### src/rtl/maxima_uart_tx.sv
`timescale 1ns/1ps
`default_nettype none
// ============================================================================
// maxima_uart_tx : snapshots a shazam_core maxima set on each rising edge of
//                  maximas_found_active and sends it as one checksummed 8N1 frame
// Revision       : 1.0
// ============================================================================

module maxima_uart_tx #(
  parameter int         MAXIMAS_COUNT = 10,
  parameter int         CLK_FREQ      = 50000000,
  parameter int         BAUD          = 115200,
  parameter logic [7:0] SYNC_BYTE     = 8'hA5
) (
  input  logic        clk,
  input  logic        reset,
  input  logic [24:0] maximas [MAXIMAS_COUNT],
  input  logic        maximas_found_active,
  output logic        tx,
  output logic        busy,
  output logic        frame_done,
  output logic [7:0]  frames_dropped
);

  localparam int CLKS_PER_BIT = CLK_FREQ / BAUD;
  localparam int FRAME_BYTES  = 4 * MAXIMAS_COUNT + 3;
  localparam int IDX_W        = $clog2(FRAME_BYTES + 1);
  localparam int BAUD_W       = $clog2(CLKS_PER_BIT);

  localparam logic [IDX_W-1:0]  LAST_IDX  = IDX_W'(FRAME_BYTES - 1);
  localparam logic [BAUD_W-1:0] BAUD_LAST = BAUD_W'(CLKS_PER_BIT - 1);

  typedef enum logic [2:0] {
    IDLE  = 3'd0,
    LOAD  = 3'd1,
    START = 3'd2,
    DATA  = 3'd3,
    STOP  = 3'd4
  } state_t;

  state_t            state;
  logic              prev;
  logic [24:0]       shadow [MAXIMAS_COUNT];
  logic [IDX_W-1:0]  byte_idx;
  logic [BAUD_W-1:0] baud_cnt;
  logic [2:0]        bit_cnt;
  logic [7:0]        shift;
  logic [7:0]        checksum;

  logic              rise;
  logic              baud_end;
  logic [IDX_W-1:0]  rel;
  logic [IDX_W-1:0]  entry_sel;
  logic [24:0]       cur_entry;
  logic [7:0]        cur_byte;

  assign rise      = maximas_found_active & ~prev;
  assign baud_end  = (baud_cnt == BAUD_LAST);
  // Payload bytes start at index 2; each entry occupies four consecutive bytes.
  assign rel       = byte_idx - IDX_W'(2);
  assign entry_sel = rel >> 2;

  always_comb begin
    cur_entry = '0;
    for (int i = 0; i < MAXIMAS_COUNT; i++) begin
      if (entry_sel == IDX_W'(i)) begin
        cur_entry = shadow[i];
      end
    end
  end

  always_comb begin
    cur_byte = '0;
    if (byte_idx == '0) begin
      cur_byte = SYNC_BYTE;
    end else if (byte_idx == IDX_W'(1)) begin
      cur_byte = 8'(MAXIMAS_COUNT);
    end else if (byte_idx == LAST_IDX) begin
      cur_byte = checksum;
    end else begin
      case (rel[1:0])
        2'd0:    cur_byte = {7'b0, cur_entry[24]};
        2'd1:    cur_byte = cur_entry[23:16];
        2'd2:    cur_byte = cur_entry[15:8];
        default: cur_byte = cur_entry[7:0];
      endcase
    end
  end

  // tx is registered from the current state, so the line lags the FSM by one
  // cycle; LOAD therefore shows up as the single idle-high gap between bytes.
  always_ff @(posedge clk or negedge reset) begin
    if (!reset) begin
      state          <= IDLE;
      prev           <= 1'b0;
      tx             <= 1'b1;
      busy           <= 1'b0;
      frame_done     <= 1'b0;
      frames_dropped <= '0;
      byte_idx       <= '0;
      baud_cnt       <= '0;
      bit_cnt        <= '0;
      shift          <= '0;
      checksum       <= '0;
      for (int i = 0; i < MAXIMAS_COUNT; i++) begin
        shadow[i] <= '0;
      end
    end else begin
      prev       <= maximas_found_active;
      frame_done <= 1'b0;

      case (state)
        START:   tx <= 1'b0;
        DATA:    tx <= shift[0];
        default: tx <= 1'b1;
      endcase

      if (rise && (state != IDLE) && (frames_dropped != 8'hFF)) begin
        frames_dropped <= frames_dropped + 8'd1;
      end

      case (state)
        IDLE: begin
          if (rise) begin
            for (int i = 0; i < MAXIMAS_COUNT; i++) begin
              shadow[i] <= maximas[i];
            end
            busy     <= 1'b1;
            byte_idx <= '0;
            checksum <= '0;
            state    <= LOAD;
          end
        end

        LOAD: begin
          shift    <= cur_byte;
          baud_cnt <= '0;
          // Sync byte and the checksum byte itself are excluded from the XOR.
          if ((byte_idx != '0) && (byte_idx != LAST_IDX)) begin
            checksum <= checksum ^ cur_byte;
          end
          state <= START;
        end

        START: begin
          if (baud_end) begin
            baud_cnt <= '0;
            bit_cnt  <= '0;
            state    <= DATA;
          end else begin
            baud_cnt <= baud_cnt + BAUD_W'(1);
          end
        end

        DATA: begin
          if (baud_end) begin
            baud_cnt <= '0;
            shift    <= {1'b0, shift[7:1]};
            if (bit_cnt == 3'd7) begin
              state <= STOP;
            end else begin
              bit_cnt <= bit_cnt + 3'd1;
            end
          end else begin
            baud_cnt <= baud_cnt + BAUD_W'(1);
          end
        end

        STOP: begin
          if (baud_end) begin
            baud_cnt <= '0;
            if (byte_idx == LAST_IDX) begin
              frame_done <= 1'b1;
              busy       <= 1'b0;
              state      <= IDLE;
            end else begin
              byte_idx <= byte_idx + IDX_W'(1);
              state    <= LOAD;
            end
          end else begin
            baud_cnt <= baud_cnt + BAUD_W'(1);
          end
        end

        default: state <= IDLE;
      endcase
    end
  end

endmodule

`default_nettype wire
### config.mk
export PLATFORM = ihp-sg13g2
export DESIGN_NAME = maxima_uart_tx
export DESIGN_NICKNAME = d
export VERILOG_FILES = /design/src/rtl/maxima_uart_tx.sv
export SDC_FILE = /design/constraint.sdc
export NUM_CORES = 1
export LEC_CHECK = 0
export ABC_CLOCK_PERIOD_IN_PS = 3000
export BUFFER_PORTS_ARGS = -buffer_cell sg13g2_buf_2
export CORE_MARGIN = 20
export CORE_UTILIZATION = 60
export DETAILED_ROUTE_END_ITERATION = 8
export GPL_TIMING_DRIVEN = 0
export PLACE_DENSITY = 0.9
export SYNTH_ARGS = -nofsm -noshare
export SYNTH_HDL_FRONTEND = slang
export SYNTH_SLANG_ARGS = --single-unit
### constraint.sdc
create_clock -name clk -period 3 [get_ports clk]
set_input_delay 0.75 -clock clk [delete_from_list [all_inputs] [get_ports clk]]
set_output_delay 0.75 -clock clk [all_outputs]
set_load 0.01 [all_outputs]
==> results of run 1 <==
[final cells by class]
type | count | area, um2
Fill cell | 1466 | 10300
Buffer | 87 | 925
Inverter | 26 | 147
Clock buffer | 50 | 2070
Multi-Input combinational cell | 748 | 9820
Timing Repair Buffer | 387 | 3300
Sequential cell | 299 | 14600
[power breakdown]
| group | total, uW | internal [uW] | switching [uW] |
|---|---|---|---|
| logic | 437 | 230 | 207 |
| clock network | 3390 | 2200 | 1190 |
| registers | 5700 | 5600 | 100 |
| total | 9520 | 8020 | 1500 |
[how the worst max path moves through the flow]
stage | slack, ps | end | start | cells after the start
6_report | 70 | shift[5]$_DFFE_PN0P_ | byte_idx[1]$_DFFE_PN0P_ | 14
4_1_cts | 70 | checksum[0]$_DFFE_PN0P_ | byte_idx[2]$_DFFE_PN0P_ | 14
2_1_floorplan | 1200 | shadow[106]$_DFFE_PN0P_ | maximas_found_active | 6
3_5_place_dp | 100 | checksum[0]$_DFFE_PN0P_ | byte_idx[2]$_DFFE_PN0P_ | 14
5_1_grt | 60 | checksum[0]$_DFFE_PN0P_ | byte_idx[2]$_DFFE_PN0P_ | 14
3_3_place_gp | -1480 | shadow[45]$_DFFE_PN0P_ | reset | 1
[synthesized netlist by cell type, drive strengths merged (17+ instances only)]
cell / instances / area, um2
a21oi: 40 / 363
a221oi: 38 / 552
a22oi: 65 / 705
and2: 27 / 245
buf: 87 / 925
dfrbpq: 299 / 14600
inv: 26 / 147
mux2: 268 / 4860
nand2: 42 / 305
nand3: 34 / 308
nand4: 18 / 196
nor2: 49 / 367
nor3: 17 / 176
o21ai: 44 / 399
[cell families (layout without fill, tap and decap cells)]
| family | Yosys count | in the layout |
|---|---|---|
| AND/OR/NAND/NOR | 259 | 259 |
| multiplexers | 269 | 269 |
| buffers and inverters | 113 | 550 |
| flip-flops | 299 | 299 |
| XOR/XNOR | 18 | 18 |
| AO/OA/AOI/OAI | 202 | 202 |
[state kept, by name (all words and copies together) (netlist names)]
| register | cells |
|---|---|
| shadow | 250 |
| baud_cnt | 9 |
| checksum | 8 |
| frames_dropped | 8 |
| shift | 8 |
| byte_idx | 6 |
| bit_cnt | 3 |
| state | 3 |
| busy | 1 |
| frame_done | 1 |
| prev | 1 |
| tx | 1 |
[worst register-to-register path, stage delays in order (launching register included)]
cell and delay, ps:
dfrbpq_1 210, buf_8 100, buf_1 210, xnor2_1 170, buf_8 110, buf_1 210
nor2_2 170, buf_4 140, buf_1 270, a221oi_1 360, nand4_1 310, a221oi_1 220
buf_2 140, a21oi_1 70, a21o_1 130
[per-layer routing]
metal,up-vias,share of wire,GRT usage,wire [um]
Metal1,5366,-,-,-
Metal2,5919,0.43,0.376,33400
Metal3,1082,0.43,0.252,33400
Metal4,97,0.13,0.0435,9900
Metal5,-,0.0093,0.00334,721
[metrics by stage]
stage / instances / setup slack [ps]
final: 1597 / 69.1
after CTS: 1595 / 70.1
after global routing: 1597 / 56.4
after floorplan: 1160 / 1200
after detailed placement: 1545 / 95.0
after global placement: 1423 / -1480
[timing repair]
item / CTS / global route
endpoints found under the setup margin: 0 / 5
gates resized for setup: 0 / 2
setup buffers: 0 / 2
==> out/metrics.csv, run 1 <==
stage;metric;value;unit
outcome;status;finished clean;
layout;most common cell after layout, fill and taps aside;dfrbpq_1;
timing;RSZ-0062 raised after global routing;no;
setup_path;worst-path fanout max;8;
hold_path;Worst Hold Class;flip-flop to flip-flop;
floorplan;IO Count;264;
synth;main combinational cell family by area after synthesis;multiplexers;
global_routing;number of global-route vias before repair;12200;
layout;most frequent cells in the layout;299 x dfrbpq_1, 288 x buf_2, 268 x mux2_1;
global_routing;initial antenna violation count;0;
synth;cells after synthesis;1160;
setup_path;Reg2Reg Launch Point;byte_idx[1]$_DFFE_PN0P_;
timing;Max-slew headroom;0.775;
timing;setup_tns;0;ps
setup_path;R2R depth;14;
floorplan;die area;0.0607;mm2
hold_path;Min-Delay Startpoint;frames_dropped[2]$_DFFE_PN0P_;
synth;simple-gate share of the synthesized area;0.0956;
timing;Tcrit/Tclk final;0.977;
timing;Final Hold Vio Count;0;
synth;syn_nets;1413;
setup_path;CP max-delay cell;a221oi_1;
setup_path;Worst path most repeated cell;buf_1;
pwr;pwr/cell area;308;mW/mm2
setup_path;Worst Path Required;3190;ps
pwr;Leakage;0.930;uW
setup_path;crit start category;flip-flop;
hold_path;worst hold path depth;1;
flow_run;MaxCap Viol Count;0;
timing;Max Clk Rate;341;MHz
layout;n_diodes;0;
floorplan;FP Rows;53;
route;drt first pass iters;5;
layout;layout cell share with drive strength beyond 1;0.235;
layout;area delta synth->final;21.0;%
global_routing;GRT Residual Overflow;0;
placement;GP Congestion;0.618;
timing;max-slew violations;0;
setup_path;R2R Path End;shift[5]$_DFFE_PN0P_;
placement;Placed Area;0.0288;mm2
floorplan;Die Wd;246;um
setup_path;CP cell instances;buf_8 > buf_1 > xnor2_1 > buf_8 > buf_1 > nor2_2 > buf_4 > buf_1 > a221oi_1 > nand4_1 > a221oi_1 > buf_2 > a21oi_1 > a21o_1;
route;via/cell ratio;7.80;
clocking;CTS Buffer Depth;3;
placement;# port buffers;263;
route;drt total wl;77500;um
synth;Synth warnings;1;
timing;clk_skew;14.1;ps
global_routing;largest net degree at the start of global routing;9;
clocking;Clock Tree Root;buf_8;
clocking;CTS clk-pin slew, worst paths;30;ps
synth;Synth Flop Type;dfrbpq_1;
timing;Hold Slack;291;ps
clocking;clock sink count;299;
timing;fin crit period;2930;ps
layout;fin area;0.0309;mm2
route;Vias;12500;
global_routing;total global-route track usage;0.164;
synth;synthesized area;0.0255;mm2
clocking;CTS Buf Count;47;
setup_path;max incr delay on CP;360;ps
floorplan;Tapcells;0;
clocking;CTS tree;done;
route;DRC;0;
setup_path;WP buf/inv;7;
synth;post-synthesis sequential area ratio;0.574;
synth;xor/xnor share of the synthesized area;0.0102;
synth;mean post-synth cell area;22.0;um2
setup_path;CP Class;flip-flop to flip-flop;
layout;final core occ;0.749;
synth;mux share of post-synthesis cell area;0.192;
clocking;Clock Latency Late Sink;320;ps
setup_path;FF-to-FF setup slack;70;ps
route;Routed wire per std cell;48.5;um
floorplan;Die Ht;246;um
layout;nets@finish;1849;
synth;flops & latches, synth;299;
floorplan;Core ar.;0.0413;mm2
synth;Compound-Gate Fraction of Synth Area;0.0865;
clocking;cts hold-fix bufs;0;
floorplan;initial core utilization;0.619;
setup_path;Critical Path AT;3120;ps
clocking;H-tree depth;3;
pwr;Power, Total;9520;uW
timing;Setup Viol. Count Final;0;
synth;post-synthesis cell type count;36;
hold_path;Hold EP;frames_dropped[2]$_DFFE_PN0P_;
global_routing;first-pass GRT wire length;108000;um
placement;Final HPWL DP;59500;um
timing;slew of the pin with the lowest slew margin;564;ps
setup_path;CP endpoint kind;flip-flop;
route;Iteration-0 DRC Markers;1576;
pwr;Worst IR Drop VDD;6.92;mV
setup_path;CP top delay family;buffers and inverters;
timing;max-fanout violation count;0;
route;Post-DRT Antenna Nets;0;
No activity file was read; power rests on OpenSTA's default activity.
==> run 2, diff against run 1 <==
- ABC_CLOCK_PERIOD_IN_PS: 3000 -> 3400
- CORE_UTILIZATION: 60 -> 44
- PLACE_DENSITY: 0.9 -> 0.69
- clock period: 3 -> 3.4 ns (I/O delays scaled with it)
==> run 2 against run 1 <==
- via count shrank 7.6%
- global-route usage shrank 3.9 points
- critical endpoint is now checksum[0]$_DFFE_PN0P_
- worst setup slack gained 340 ps
- clock skew shrank 7.1 ps
- total power shrank 12%
- largest cell class unchanged
- count of clock-buffer cells in the layout is the same
==> out/metrics.csv, run 2 (synthesis gave the netlist of run 1 again) <==
stage;metric;value;unit
clocking;CTS clk-pin slew, worst paths;30;ps
floorplan;Die Wd;281;um
placement;DP Cell Count;1547;
global_routing;first-pass GRT wire length;107000;um
clocking;CTS Buffer Depth;3;
setup_path;crit start category;flip-flop;
timing;max-slew violations;0;
route;drt total wl;77600;um
pwr;pwr/cell area;272;mW/mm2
setup_path;Critical Path AT;3170;ps
timing;Max Clk Rate;335;MHz
placement;# port buffers;263;
clocking;Setup Buffers After CTS;0;
placement;Final HPWL DP;62700;um
route;Post-DRT Antenna Nets;0;
layout;most flop-heavy register;shadow;
route;wl on Metal2;34800;um
setup_path;CP Class;flip-flop to flip-flop;
timing;Tcrit/Tclk final;0.879;
placement;GP Congestion;0.584;
clocking;clock sink count;299;
setup_path;CP endpoint kind;flip-flop;
layout;fin area;0.0309;mm2
timing;Final Hold Vio Count;0;
layout;biggest regs;shadow x250, baud_cnt x9;
route;drt first pass iters;5;
floorplan;FP Rows;63;
timing;RSZ-0062 raised after global routing;no;
clocking;Clock Tree Root;buf_8;
timing;max-fanout violation count;0;
route;Metal3 routed WL;35800;um
timing;clk_skew;6.95;ps
layout;Largest register FFs;250;
route;via/cell ratio;7.21;
setup_path;worst-path fanout max;8;
layout;n_diodes;0;
outcome;status;finished clean;
setup_path;R2R Path End;checksum[0]$_DFFE_PN0P_;
layout;most common cell after layout, fill and taps aside;dfrbpq_1;
clocking;CTS Buf Count;47;
layout;layout cell share with drive strength beyond 1;0.232;
timing;Setup Viol. Count Final;0;
floorplan;initial core utilization;0.446;
setup_path;CP Launch Point;byte_idx[3]$_DFFE_PN0P_;
clocking;H-tree depth;3;
layout;Layout Cells excl Fill;1597;
timing;slew of the pin with the lowest slew margin;588;ps
clocking;Clock Latency Late Sink;310;ps
floorplan;die area;0.0789;mm2
placement;Placed Area;0.0288;mm2
hold_path;Worst Hold Class;flip-flop to flip-flop;
route;Routed wire per std cell;48.6;um
layout;most frequent cells in the layout;299 x dfrbpq_1, 285 x buf_2, 268 x mux2_1;
timing;setup_tns;0;ps
global_routing;total global-route track usage;0.125;
timing;Max-slew headroom;0.765;
pwr;Worst IR Drop VDD;4.24;mV
flow_run;MaxCap Viol Count;0;
global_routing;initial antenna violation count;0;
setup_path;R2R depth;13;
route;DRC;0;
floorplan;IO Count;264;
setup_path;FF-to-FF setup slack;410;ps
global_routing;largest net degree at the start of global routing;9;
clocking;# resized after CTS;0;
clocking;cts hold-fix bufs;0;
floorplan;Tapcells;0;
setup_path;Critical Path End;checksum[0]$_DFFE_PN0P_;
route;Iteration-0 DRC Markers;1001;
timing;fin crit period;2990;ps
global_routing;GRT Residual Overflow;0;
floorplan;Core ar.;0.0573;mm2
global_routing;number of global-route vias before repair;11900;
clocking;CTS tree;done;
pwr;Power, Total;8390;uW
setup_path;Reg2Reg Launch Point;byte_idx[3]$_DFFE_PN0P_;
layout;nets@finish;1849;
setup_path;Worst Path Required;3580;ps
layout;area delta synth->final;21.0;%
route;Vias;11500;
pwr;Leakage;1.88;uW
route;Metal4 Wirelength;6590;um
floorplan;Die Ht;281;um
-- run 2: how the worst min path moves through the flow --
stage	start	to	slack, ps	cells past startpoint
3_3_place_gp	frames_dropped[5]$_DFFE_PN0P_	frames_dropped[5]$_DFFE_PN0P_	280	1
5_1_grt	shift[7]$_DFFE_PN0P_	shift[7]$_DFFE_PN0P_	300	2
3_5_place_dp	shift[7]$_DFFE_PN0P_	shift[7]$_DFFE_PN0P_	280	2
6_report	shift[7]$_DFFE_PN0P_	shift[7]$_DFFE_PN0P_	290	2
4_1_cts	shift[7]$_DFFE_PN0P_	shift[7]$_DFFE_PN0P_	290	2
2_1_floorplan	shift[0]$_DFFE_PN0P_	tx$_DFF_PN1_	250	1
-- run 2: layer usage --
metal | GRT usage | share of wire | up-vias
Metal3 | 0.208 | 0.46 | 589
Metal5 | 0.000387 | 0.0047 | -
Metal4 | 0.0177 | 0.085 | 39
Metal2 | 0.285 | 0.45 | 5526
Metal1 | - | - | 5357
-- run 2: per-stage QoR --
stage	hold slack, ps	util	worst slack [ps]
final	290	0.539	411
after global placement	281	0.488	-1300
after detailed placement	281	0.503	408
after floorplan	252	-	1500
after CTS	288	0.539	406
after global routing	299	0.539	242
-- run 2: layout make-up --
| type | count | area, um2 |
|---|---|---|
| Buffer | 87 | 925 |
| Clock buffer | 50 | 2070 |
| Fill cell | 2972 | 26400 |
| Inverter | 26 | 147 |
| Multi-Input combinational cell | 748 | 9820 |
| Sequential cell | 299 | 14600 |
| Timing Repair Buffer | 387 | 3290 |
-- run 2: power by group --
group	switching, uW	internal [uW]
clock network	1050	1940
registers	80.6	4940
logic	178	203
total	1310	7080
-- run 2: critical path, stage by stage, from the launching register on --
cell and delay (ps):
dfrbpq_1 210, buf_16 90, nor2b_2 210, a22oi_1 330, nor2_2 160, buf_8 120
buf_1 350, buf_16 180, buf_1 330, a22oi_1 250, a22oi_1 240, nand3_1 170
and3_1 130, nor3_2 60
==> run 3, diff against run 2 <==
- REMOVE_ABC_BUFFERS: not set -> 1
==> run 3 against run 2 <==
- die area unchanged
- critical path depth shrank 1
- sequential power is essentially flat
- first-iteration DRC count fell by 39%
- clock power about the same
- worst setup slack worse by 150 ps
- final area decreased by 1.9%
- register-to-register slack worse by 150 ps
- core utilization is 1.0 points lower
- wire length down 14%
- clock skew increased by 2.0 ps
- total power down 0.19%
- critical path type unchanged
- highest routed layer unchanged
==> out/metrics.csv, run 3 (synthesis gave the netlist of run 1 again) <==
stage;metric;value;unit
clocking;Clock Latency Late Sink;310;ps
floorplan;Tapcells;0;
setup_path;worst-path fanout max;8;
pwr;switching share of total power;0.155;
floorplan;Die Ht;281;um
clocking;Clock Tree Root;buf_8;
layout;most common cell after layout, fill and taps aside;dfrbpq_1;
timing;max-slew violations;0;
setup_path;CP Class;flip-flop to flip-flop;
layout;Fill cells;3027;
floorplan;Core ar.;0.0573;mm2
floorplan;Die Wd;281;um
route;Post-DRT Antenna Nets;0;
layout;fin area;0.0303;mm2
timing;clk_skew;8.92;ps
layout;most flop-heavy register;shadow;
setup_path;crit start category;flip-flop;
layout;area delta synth->final;18.7;%
route;Routed wire per std cell;42.9;um
layout;nets@finish;1806;
route;DRC;0;
timing;RSZ-0062 raised after global routing;no;
setup_path;CP top delay family;simple AND/OR/NAND/NOR gates;
pwr;combinational fraction of design power;0.043;
pwr;Switching Power;1290;uW
global_routing;total global-route track usage;0.108;
placement;Placed Area;0.0282;mm2
pwr;Reg power frac;0.599;
clocking;CTS clk-pin slew, worst paths;30;ps
clocking;CTS tree;done;
clocking;clock sink count;299;
timing;Tcrit/Tclk final;0.925;
layout;layout cell share with drive strength beyond 1;0.216;
layout;most frequent cells in the layout;299 x dfrbpq_1, 269 x buf_2, 268 x mux2_1;
clocking;Setup Buffers After CTS;0;
clocking;CTS Buffer Depth;3;
setup_path;CP max-delay cell;nor3_2;
floorplan;FP Rows;63;
outcome;status;finished clean;
timing;max-fanout violation count;0;
timing;fin worst setup slack;256;ps
timing;Max-slew headroom;0.838;
global_routing;GRT Residual Overflow;0;
floorplan;IO Count;264;
floorplan;die area;0.0789;mm2
hold_path;Worst Hold Class;flip-flop to flip-flop;
layout;FF/Latch Area;0.0146;mm2
layout;n_diodes;0;
setup_path;Critical Path AT;3320;ps
setup_path;WP buf/inv;4;
timing;Hold Slack;299;ps
route;drt first pass iters;4;
flow_run;MaxCap Viol Count;0;
setup_path;CP endpoint kind;flip-flop;
clocking;cts hold-fix bufs;0;
pwr;Leakage;1.90;uW
setup_path;Worst Path Required;3580;ps
placement;# port buffers;263;
setup_path;CP cell instances;buf_1 > buf_2 > buf_1 > nand3b_1 > nor3_2 > or2_1 > buf_1 > a221oi_1 > a221oi_1 > nand3b_1 > nand2_1 > o21ai_1;
clocking;CTS Buf Count;47;
layout;biggest regs;shadow x250, baud_cnt x9;
timing;Setup Viol. Count Final;0;
placement;Final HPWL DP;52400;um
timing;Final Hold Vio Count;0;
global_routing;largest net degree at the start of global routing;9;
placement;pre-CTS setup slack;-43.6;ps
route;Vias;10800;
route;drt total wl;66700;um
clocking;# resized after CTS;2;
setup_path;Worst path most repeated cell;buf_1;
pwr;pwr/cell area;276;mW/mm2
pwr;Pint;7080;uW
timing;setup_tns;0;ps
global_routing;initial antenna violation count;0;
global_routing;first-pass GRT wire length;95200;um
floorplan;initial core utilization;0.446;
setup_path;Reg2Reg Launch Point;byte_idx[4]$_DFFE_PN0P_;
setup_path;max incr delay on CP;350;ps
pwr;clock share of power;0.358;
route;Iteration-0 DRC Markers;614;
timing;slew of the pin with the lowest slew margin;406;ps
placement;GP Congestion;0.575;
pwr;Power, Total;8370;uW
route;via/cell ratio;6.92;
global_routing;number of global-route vias before repair;11500;
timing;fin crit period;3140;ps
setup_path;CP Launch Point;byte_idx[4]$_DFFE_PN0P_;
clocking;H-tree depth;3;
timing;Max Clk Rate;318;MHz
layout;area of the multi-input gates;0.00982;mm2
pwr;Worst IR Drop VDD;5.52;mV
hold_path;Min-Delay Startpoint;shift[2]$_DFFE_PN0P_;
layout;Largest register FFs;250;
## run 3: tightest hold or removal path, stage by stage, from the launching register on
cell      delay [ps]
dfrbpq_1         180
nand2_1           40
a22oi_1           50
## run 3: power by group through the flow
| stage | sequential [uW] | clock [uW] | combinational [uW] |
|---|---|---|---|
| 2_1_floorplan | 5040 | 0 | 126 |
| 3_3_place_gp | 5110 | 0 | 325 |
| 3_5_place_dp | 5050 | 0 | 362 |
| 4_1_cts | 5010 | 3000 | 365 |
| 5_1_grt | 5030 | 3120 | 394 |
| 6_report | 5010 | 2990 | 364 |
## run 3: stage by stage
stage,util,cells
3_3_place_gp,0.471,1336
3_5_place_dp,0.493,1504
5_1_grt,0.529,1554
2_1_floorplan,-,1073
6_report,0.529,1554
4_1_cts,0.529,1554
## run 3: cell type report
type | count | share of cell area
multi-input combinational | 748 | 0.324
clock buffer | 50 | 0.0684
inverter | 26 | 0.00485
timing repair buffer | 431 | 0.119
sequential | 299 | 0.483
## run 3: worst paths after layout
path | endpoint | slack [ps] | cells past startpoint
worst min register to register | shift[2]$_DFFE_PN0P_ | 300 | 2
worst min-delay path | shift[2]$_DFFE_PN0P_ | 300 | 2
min in group asynchronous | shadow[95]$_DFFE_PN0P_ | 1120 | 3
worst max register to register | checksum[3]$_DFFE_PN0P_ | 260 | 12
worst max-delay path | checksum[3]$_DFFE_PN0P_ | 260 | 12
max in group asynchronous | shadow[200]$_DFFE_PN0P_ | 1460 | 6
## run 3: layer usage
| layer | vias up | track usage | wire length, um |
|---|---|---|---|
| Metal1 | 5277 | - | - |
| Metal4 | 8 | 0.00244 | 2130 |
| Metal5 | - | 0 | 33 |
| Metal2 | 5171 | 0.256 | 32700 |
| Metal3 | 305 | 0.182 | 31800 |
